--- config.mk ---
export PLATFORM = ihp-sg13g2
export DESIGN_NAME = ms_game_ctrl
export DESIGN_NICKNAME = d
export VERILOG_FILES = /design/src/rtl/ms_game_ctrl.sv
export SDC_FILE = /design/constraint.sdc
export NUM_CORES = 1
export LEC_CHECK = 0
export BUFFER_PORTS_ARGS = -buffer_cell sg13g2_buf_2
export CAP_MARGIN = 20
export CORE_UTILIZATION = 40
export DETAILED_ROUTE_END_ITERATION = 8
export GPL_ROUTABILITY_DRIVEN = 0
export SLEW_MARGIN = 0
export SYNTH_ARGS = -nofsm -noshare
export SYNTH_HDL_FRONTEND = slang
export SYNTH_SLANG_ARGS = --single-unit
--- constraint.sdc ---
create_clock -name clka -period 4.05 [get_ports clka]
set_input_delay 0.81 -clock clka [delete_from_list [all_inputs] [get_ports clka]]
set_output_delay 0.81 -clock clka [all_outputs]
set_load 0.01 [all_outputs]
--- src/rtl/ms_game_ctrl.sv ---
// Game sequencer for the 5x5 minesweeper datapath.
// Takes cell picks, filters bad ones, and steps the datapath through a move.
module ms_game_ctrl #(
  parameter int NCELLS  = 25,
  parameter int CELL_W  = 5,
  parameter int TIMEOUT = 64,
  parameter int MOVE_W  = 5
) (
  input  logic              clka,
  input  logic              restart_n,
  input  logic              start_req,
  input  logic              in_valid,
  input  logic [CELL_W-1:0] in_cell,
  output logic              in_ready,
  input  logic              alu_done,
  input  logic              display_done,
  input  logic              gameover,
  input  logic              win,
  output logic              start,
  output logic              load,
  output logic              decode,
  output logic              alu,
  output logic              display,
  output logic [CELL_W-1:0] data,
  output logic              busy,
  output logic              game_over,
  output logic              game_won,
  output logic [MOVE_W-1:0] moves,
  output logic              bad_cell,
  output logic              err
);

  localparam int WD_W = $clog2(TIMEOUT + 1);
  localparam logic [WD_W-1:0] WD_LAST = WD_W'(TIMEOUT - 1);
  localparam logic [CELL_W:0] NC = (CELL_W + 1)'(NCELLS);

  typedef enum logic [3:0] {
    S_IDLE, S_START, S_WAIT, S_LOAD, S_DEC,
    S_ALU, S_DISP, S_OVER, S_ERR
  } state_t;

  state_t state, nxt;

  logic [NCELLS-1:0] mask;
  logic [WD_W-1:0]   wd;
  logic in_range, seen, hs;
  logic accept, reject, latch, trip;

  // State register
  always_ff @(posedge clka or negedge restart_n) begin
    if (!restart_n) state <= S_IDLE;
    else            state <= nxt;
  end

  // Next-state and control decode
  always_comb begin
    nxt      = state;
    in_ready = 1'b0;
    start    = 1'b0;
    load     = 1'b0;
    decode   = 1'b0;
    alu      = 1'b0;
    display  = 1'b0;
    busy     = 1'b0;
    accept   = 1'b0;
    reject   = 1'b0;
    latch    = 1'b0;
    trip     = 1'b0;
    in_range = ({1'b0, in_cell} < NC);
    seen     = in_range ? mask[in_cell] : 1'b1;
    hs       = 1'b0;
    unique case (state)
      S_IDLE: begin
        if (start_req) nxt = S_START;
      end
      S_START: begin
        start = 1'b1;
        nxt   = S_WAIT;
      end
      S_WAIT: begin
        in_ready = !start_req;
        hs       = in_valid && in_ready;
        if (start_req) begin
          nxt = S_START;
        end else if (hs && !seen) begin
          accept = 1'b1;
          nxt    = S_LOAD;
        end else if (hs) begin
          reject = 1'b1;
        end
      end
      S_LOAD: begin
        load = 1'b1;
        busy = 1'b1;
        nxt  = S_DEC;
      end
      S_DEC: begin
        decode = 1'b1;
        busy   = 1'b1;
        nxt    = S_ALU;
      end
      S_ALU: begin
        alu  = 1'b1;
        busy = 1'b1;
        // first cycle may still see the previous move's done flag
        if (alu_done && wd != '0) begin
          latch = 1'b1;
          nxt   = S_DISP;
        end else if (wd == WD_LAST) begin
          trip = 1'b1;
          nxt  = S_ERR;
        end
      end
      S_DISP: begin
        display = 1'b1;
        busy    = 1'b1;
        if (display_done && wd != '0) begin
          nxt = game_over ? S_OVER : S_WAIT;
        end else if (wd == WD_LAST) begin
          trip = 1'b1;
          nxt  = S_ERR;
        end
      end
      S_OVER, S_ERR: begin
        if (start_req) nxt = S_START;
      end
      default: nxt = S_IDLE;
    endcase
  end

  // Watchdog: counts cycles spent in ALU/DISP, zeroed on every state change
  always_ff @(posedge clka or negedge restart_n) begin
    if (!restart_n)
      wd <= '0;
    else if (nxt != state)
      wd <= '0;
    else if (state == S_ALU || state == S_DISP)
      wd <= wd + 1'b1;
    else
      wd <= '0;
  end

  // Pick bookkeeping: accepted cell, picked mask, move count, reject pulse
  always_ff @(posedge clka or negedge restart_n) begin
    if (!restart_n) begin
      data     <= '0;
      mask     <= '0;
      moves    <= '0;
      bad_cell <= 1'b0;
    end else begin
      bad_cell <= reject;
      if (state == S_START) begin
        mask  <= '0;
        moves <= '0;
      end else if (accept) begin
        data          <= in_cell;
        mask[in_cell] <= 1'b1;
        if (moves != '1) moves <= moves + 1'b1;
      end
    end
  end

  // Game status flags and watchdog error
  always_ff @(posedge clka or negedge restart_n) begin
    if (!restart_n) begin
      game_over <= 1'b0;
      game_won  <= 1'b0;
      err       <= 1'b0;
    end else if (state == S_START) begin
      game_over <= 1'b0;
      game_won  <= 1'b0;
      err       <= 1'b0;
    end else begin
      if (latch) begin
        game_over <= gameover;
        game_won  <= win;
      end
      if (trip) err <= 1'b1;
    end
  end

endmodule
==> out/results.ini, run 1 <==
[outcome]
outcome = finished clean

[setup_path]
cp_num_cells = 9
cp_max_fo = 8
critPathKind = input pin to flip-flop
crit_slowest_cell = sg13g2_nand3_1
setup.worst_path.end_class = flip-flop
path_buf_inv = 3
cp-start-kind = input pin
timing.critical_path.cells = buf_2 -> buf_1 -> mux4_1 -> nand3_1 -> nand4_1 -> nor4_2 -> buf_1 -> nand3_1 -> o21ai_1
cp.arrival_ns = 2.70
worstRegToRegCells = 7
critical_path_required_ns = 4.13
worst_path_dominant_cell_family = simple AND/OR/NAND/NOR gates
slowest_stage_delay_on_critical_path_ns = 0.37

[logic_synthesis]
synth_top_area_share_pct = 51.3
synth_area_leader_cell = sg13g2_dfrbpq_1
synth.most_common_cell = sg13g2_dfrbpq_1
postSynthRegisterBits = 50
post_synth_inst_count = 284
synthesis.area_mm2 = 0.00477
synth.avg_cell_area_um2 = 16.8
synth.net_count = 297
seq_area_frac_synth_pct = 51.3
synthFlopType = sg13g2_dfrbpq_1
yosysUniqueCellTypes = 31
yosys_warnings = 1
synth_top_cells_by_area = sg13g2_dfrbpq_1 (51%), sg13g2_mux2_1 (6.5%), sg13g2_o21ai_1 (6.5%)
synth_top_cells_by_count = sg13g2_dfrbpq_1 (50), sg13g2_nand2_1 (37), sg13g2_o21ai_1 (34)

[sta]
timing.final.hold_violations = 0
timing.slew.headroom_pct = 81.2
fin_worst_skew_ns = 0.00652
fanout_violations = 0
max_clock_freq_mhz = 382
least_setup_slack_across_all_paths_after_layout_ns = 1.43
final_max_slew_viol_count = 0
totalNegativeSetupSlack_ns = 0
grt_setup_unrepaired = false
timing.final.setup_violations = 0
timing.final.crit_share_pct = 64.6
tightest_slew_ns = 0.471
finalCriticalPeriod_ns = 2.62

[clocking]
cts-hold-fix-buffers = 0
cts.reportedPaths.clkPinSlew_ns = 0.05
clock_tree_from_tritoncts = built
clock_tree.htree_level_count = 3
clock_latency_ns = 0.23
cts.sinks = 50
post_cts_setup_bufs = 0
cts_buffers = 9
cts_repair_resize_count = 0
clk_path_buf_depth = 2
clock_tree.root_cell = sg13g2_buf_4

[cells_and_area]
fillers = 730
fin_util_pct = 45.7
final_nets = 349
diodes = 0
final_layout_size_suffix_gt1_share_pct = 12.6
syn_to_final_growth_pct = 10.3

[placement]
place.detailed.hpwl_mm = 6.59
pre_cts_ws_ns = 1.20
io_buffer_count = 33

[route]
total_routed_length_mm = 8.65
drt_iter0_markers = 189
drt-vias-per-instance = 6.51
routed_vias = 2212
dr.pass1.iters = 4
route.antenna.remaining_nets = 0
routed_wire_length_per_instance_um = 25.4
post-route-drc-count = 0

[grt]
via_count_of_the_first_global_routing_pass = 2293
antenna_found_initial = 0
grt_use_total_pct = 5.84
globalRouteOverflowTotal = 0
grt_start_max_net_pins = 9
grt_first_pass_wirelength_mm = 14.1

[job]
max_cap_viol_count = 0

[die]
rows = 28
core_area_mm2 = 0.0115
tap-cell-count = 0
floorplan.die.height_um = 144
die_area_mm2 = 0.0208
die_width_um = 144
top_level_ports = 34
initial_utilization_pct = 41.4

[worst_hold_path]
timing.hold.worst.class = flip-flop to flip-flop
hold_depth = 2

[power]
vdd.ir_drop.worst_v = 0.00426
power-per-cell-area_mw_per_mm2 = 234
power.static_leakage_nw = 405

## cell type report
type                    instances  area [µm²]  area share, %
flip-flops and latches         50        2450           46.5
inverters                      11        59.9           1.14
clock inverters                 6        32.7          0.620
clock buffers                   9         131           2.48
repair buffers                 55         459           8.72
multi-input cells             209        2140           40.5
## cells in the final DEF (no fill, tap or decap), types with 5 or more instances in the layout
cell and count:
sg13g2_o21ai_1 34, sg13g2_nor2_1 15, sg13g2_nand3_1 23, sg13g2_buf_4 9, sg13g2_buf_1 22, sg13g2_mux2_1 17, sg13g2_and2_1 7, sg13g2_nand2_1 37
sg13g2_nor3_1 9, sg13g2_a21oi_1 13, sg13g2_buf_2 33, sg13g2_nand4_1 7, sg13g2_and4_1 5, sg13g2_inv_1 17, sg13g2_nor2b_1 8, sg13g2_dfrbpq_1 50
## per-layer routing
metal   vias to the layer above  global-route usage [%]  wire [µm]
Metal3                       28                    9.39       3980
Metal1                     1144                       -          -
Metal4                        0                   0.110        125
Metal5                        -                       0          0
Metal2                     1040                    14.5       4540
## flip-flops by register name, indices dropped and copies added (netlist names)
signal,cells
err,1
state,4
mask,25
wd,7
moves,5
game_over,1
game_won,1
data,5
bad_cell,1
## path summary, 6_finish.rpt
path                                 start        to  slack, ns
min in group asynchronous        restart_n  mask[18]       0.78
max in group asynchronous        restart_n  moves[2]       2.53
worst min-delay path              mask[24]  mask[24]       0.29
worst max-delay path            in_cell[1]  mask[12]       1.43
worst min register to register    mask[24]  mask[24]       0.29
worst max register to register    state[1]  mask[12]       2.08
## power breakdown
group	internal, mW	switching, mW
Combinational	0.104	0.175
Clock	0.0864	0.111
Sequential	0.730	0.0243
Total	0.920	0.310
## through the flow
| stage | instances | cell area (µm²) | hold slack, ns | total power, mW |
|---|---|---|---|---|
| after CTS | 340 | 5270 | 0.291 | 1.24 |
| final | 340 | 5270 | 0.286 | 1.23 |
| after global placement | 325 | 5100 | 0.273 | 1.04 |
| after floorplan | 284 | 4770 | 0.261 | 0.938 |
| after global routing | 340 | 5270 | 0.300 | 1.29 |
| after detailed placement | 325 | 5100 | 0.277 | 1.04 |
## cell families (layout without fill, tap and decap cells)
kind of cell              Yosys count  in the layout  synth area share (%)
and+or+nand+nor                   132            132                  25.2
AOI/OAI and AO/OA                  53             53                  10.5
DFF                                50             50                  51.3
buffers and inverters              25             81                  3.95
muxes                              18             18                  7.26
xor gates and xnor gates            6              6                  1.82
## worst reg2reg max path: stages (launching register included)
cell and delay, ns:
sg13g2_dfrbpq_1 0.26, sg13g2_nor2b_1 0.23, sg13g2_and3_1 0.22, sg13g2_nand2_1 0.08
sg13g2_nor4_2 0.23, sg13g2_buf_1 0.24, sg13g2_nand3_1 0.37, sg13g2_o21ai_1 0.19
Power figures use the tool's default switching activity.
==> run 2: changes to the inputs <==
Settings changed: ABC_AREA set to 1.
Clock period 4.05 ns to 2.7 ns, I/O delays scaled along.
==> run 2 against run 1 <==
Net effect: global-route usage decreased by 0.11 points; register-to-register slack got worse by 0.80 ns; clock skew decreased by 0.0036 ns; critical path type unchanged; largest cell class unchanged.
==> out/results.ini, run 2 <==
[logic_synthesis]
yosysUniqueCellTypes = 23
synth_top_cells_by_count = sg13g2_nor2_1 (63), sg13g2_dfrbpq_1 (50), sg13g2_nand2_1 (48)
seq_area_frac_synth_pct = 49.7
yosys_warnings = 1
synth_top_cells_by_area = sg13g2_dfrbpq_1 (50%), sg13g2_nor2_1 (9.3%), sg13g2_nand2_1 (7.1%)
synthesis.area_mm2 = 0.00492
synth_top_area_share_pct = 49.7
synth.most_common_cell = sg13g2_nor2_1
synth.net_count = 363
post_synth_inst_count = 350
synth_area_leader_cell = sg13g2_dfrbpq_1
synth.avg_cell_area_um2 = 14.1
postSynthRegisterBits = 50
synthFlopType = sg13g2_dfrbpq_1

[cells_and_area]
largest_register = mask
final_nets = 416
diodes = 0
mostFrequentLayoutCells = sg13g2_nor2_1 (63), sg13g2_dfrbpq_1 (50), sg13g2_nand2_1 (48)
fillers = 723
syn_to_final_growth_pct = 9.51
layout_top_registers = mask (25), wd (7)
mostFrequentLayoutCell = sg13g2_nor2_1
final_layout_size_suffix_gt1_share_pct = 15.0
final_area_mm2 = 0.00539
largest_reg_flops = 25

[placement]
place.detailed.hpwl_mm = 6.65
pre_cts_ws_ns = 0.596
io_buffer_count = 33
placed_cell_area_mm2 = 0.00523

[sta]
max_clock_freq_mhz = 534
timing.final.setup_violations = 0
timing.slew.headroom_pct = 90.6
timing.final.crit_share_pct = 69.3
whs_ns = 0.284
tightest_slew_ns = 0.237
totalNegativeSetupSlack_ns = 0
timing.final.hold_violations = 0
finalCriticalPeriod_ns = 1.87
fin_worst_skew_ns = 0.00288
fanout_violations = 0
grt_setup_unrepaired = false
least_setup_slack_across_all_paths_after_layout_ns = 0.828
final_max_slew_viol_count = 0

[setup_path]
slowest_stage_delay_on_critical_path_ns = 0.17
regToRegEndpoint = mask[1]
critical_path.reg2reg.startpoint = state[3]
worstRegToRegCells = 7
endpoint = mask[21]
path_buf_inv = 6
cp-startpoint = in_cell[0]
setup.worst_path.end_class = flip-flop
worst_path_dominant_cell_family = buffers and inverters
cp-start-kind = input pin
timing.critical_path.cells = buf_2 -> inv_2 -> nand2_2 -> buf_1 -> nor2b_1 -> nor2_1 -> nand2_1 -> nand2_1 -> nor2b_2 -> nand3_1 -> inv_2 -> buf_2 -> buf_1 -> a21oi_1 -> nor2_1
cp_num_cells = 15
crit_slowest_cell = sg13g2_buf_1
cp_max_fo = 8
critPathKind = input pin to flip-flop
ff2ff_setup_slack_ns = 1.28
critical_path_required_ns = 2.81
cp.arrival_ns = 1.98

[grt]
grt_use_total_pct = 5.73
grt_first_pass_wirelength_mm = 13.9
antenna_found_initial = 0
globalRouteOverflowTotal = 0
via_count_of_the_first_global_routing_pass = 2353
grt_start_max_net_pins = 9

[die]
floorplan.die.height_um = 146
tap-cell-count = 0
rows = 28
die_width_um = 146
top_level_ports = 34
core_area_mm2 = 0.0117
initial_utilization_pct = 42.1
die_area_mm2 = 0.0213

[clocking]
cts_buffers = 9
clock_tree.htree_level_count = 3
cts-hold-fix-buffers = 0
clk_path_buf_depth = 2
post_cts_setup_bufs = 0
cts.reportedPaths.clkPinSlew_ns = 0.05
clock_latency_ns = 0.23
cts_repair_resize_count = 0
clock_tree_from_tritoncts = built
clock_tree.root_cell = sg13g2_buf_4
cts.sinks = 50

[route]
post-route-drc-count = 0
route.antenna.remaining_nets = 0
total_routed_length_mm = 8.31
drt_iter0_markers = 136
detailroute.wirelength.metal4_um = 255
detail_route.wirelength.metal2_mm = 4.60
routed_wire_length_per_instance_um = 20.4
drt-vias-per-instance = 5.50
metal3WireLength_mm = 3.45
routed_vias = 2240
dr.pass1.iters = 4

[power]
power-per-cell-area_mw_per_mm2 = 330
power.static_leakage_nw = 411
vdd.ir_drop.worst_v = 0.00465
total_power_mw = 1.78

[job]
max_cap_viol_count = 0

[outcome]
outcome = finished clean

[worst_hold_path]
timing.hold.worst.class = flip-flop to flip-flop

-- run 2: layer usage --
layer   GRT usage (%)  vias up  part of all wire, %
Metal1              -     1241                    -
Metal2           15.6      969                   55
Metal3           8.27       30                   42
Metal4              0        0                  3.1
Metal5              0        -                    0
-- run 2: metrics by stage --
step                utilization (%)  std cells
finish                         46.1        407
floorplan                         -        350
global placement               44.8        392
CTS                            46.1        407
global route                   46.1        407
detailed placement             44.8        392
-- run 2: power by group --
part	switching, mW	internal (mW)
clock	0.166	0.130
combinational	0.222	0.130
sequential	0.0334	1.10
-- run 2: logic make-up after synthesis --
logic type	Yosys count	synth area share, %
AOI/OAI and AO/OA	52	9.58
xor gates and xnor gates	4	1.18
buffers and inverters	54	7.77
DFF	50	49.7
and+or+nand+nor	190	31.7
-- run 2: cell type report --
class                           count  area [µm²]  share of cell area (%)
Clock inverter                      6        32.7                   0.606
Inverter                           44         249                    4.61
Sequential cell                    50        2450                    45.4
Multi-Input combinational cell    246        2090                    38.8
Clock buffer                        9         131                    2.42
Timing Repair Buffer               52         439                    8.14
-- run 2: worst min-delay path by stage --
stage | endpoint | start | cells past startpoint | slack [ns]
after global routing | mask[1] | mask[1] | 2 | 0.31
after detailed placement | mask[10] | mask[10] | 2 | 0.27
after global placement | mask[17] | mask[17] | 2 | 0.27
final | mask[14] | mask[14] | 2 | 0.28
after CTS | mask[10] | mask[10] | 2 | 0.29
after floorplan | mask[10] | mask[10] | 2 | 0.26
-- run 2: worst reg2reg max path, stage delays in order, from the launching register on --
cell and delay, ns:
sg13g2_dfrbpq_1 0.21, sg13g2_nor2_1 0.13, sg13g2_nand3_1 0.15, sg13g2_inv_1 0.21
sg13g2_buf_1 0.22, sg13g2_buf_1 0.15, sg13g2_buf_1 0.17, sg13g2_nor2_1 0.07
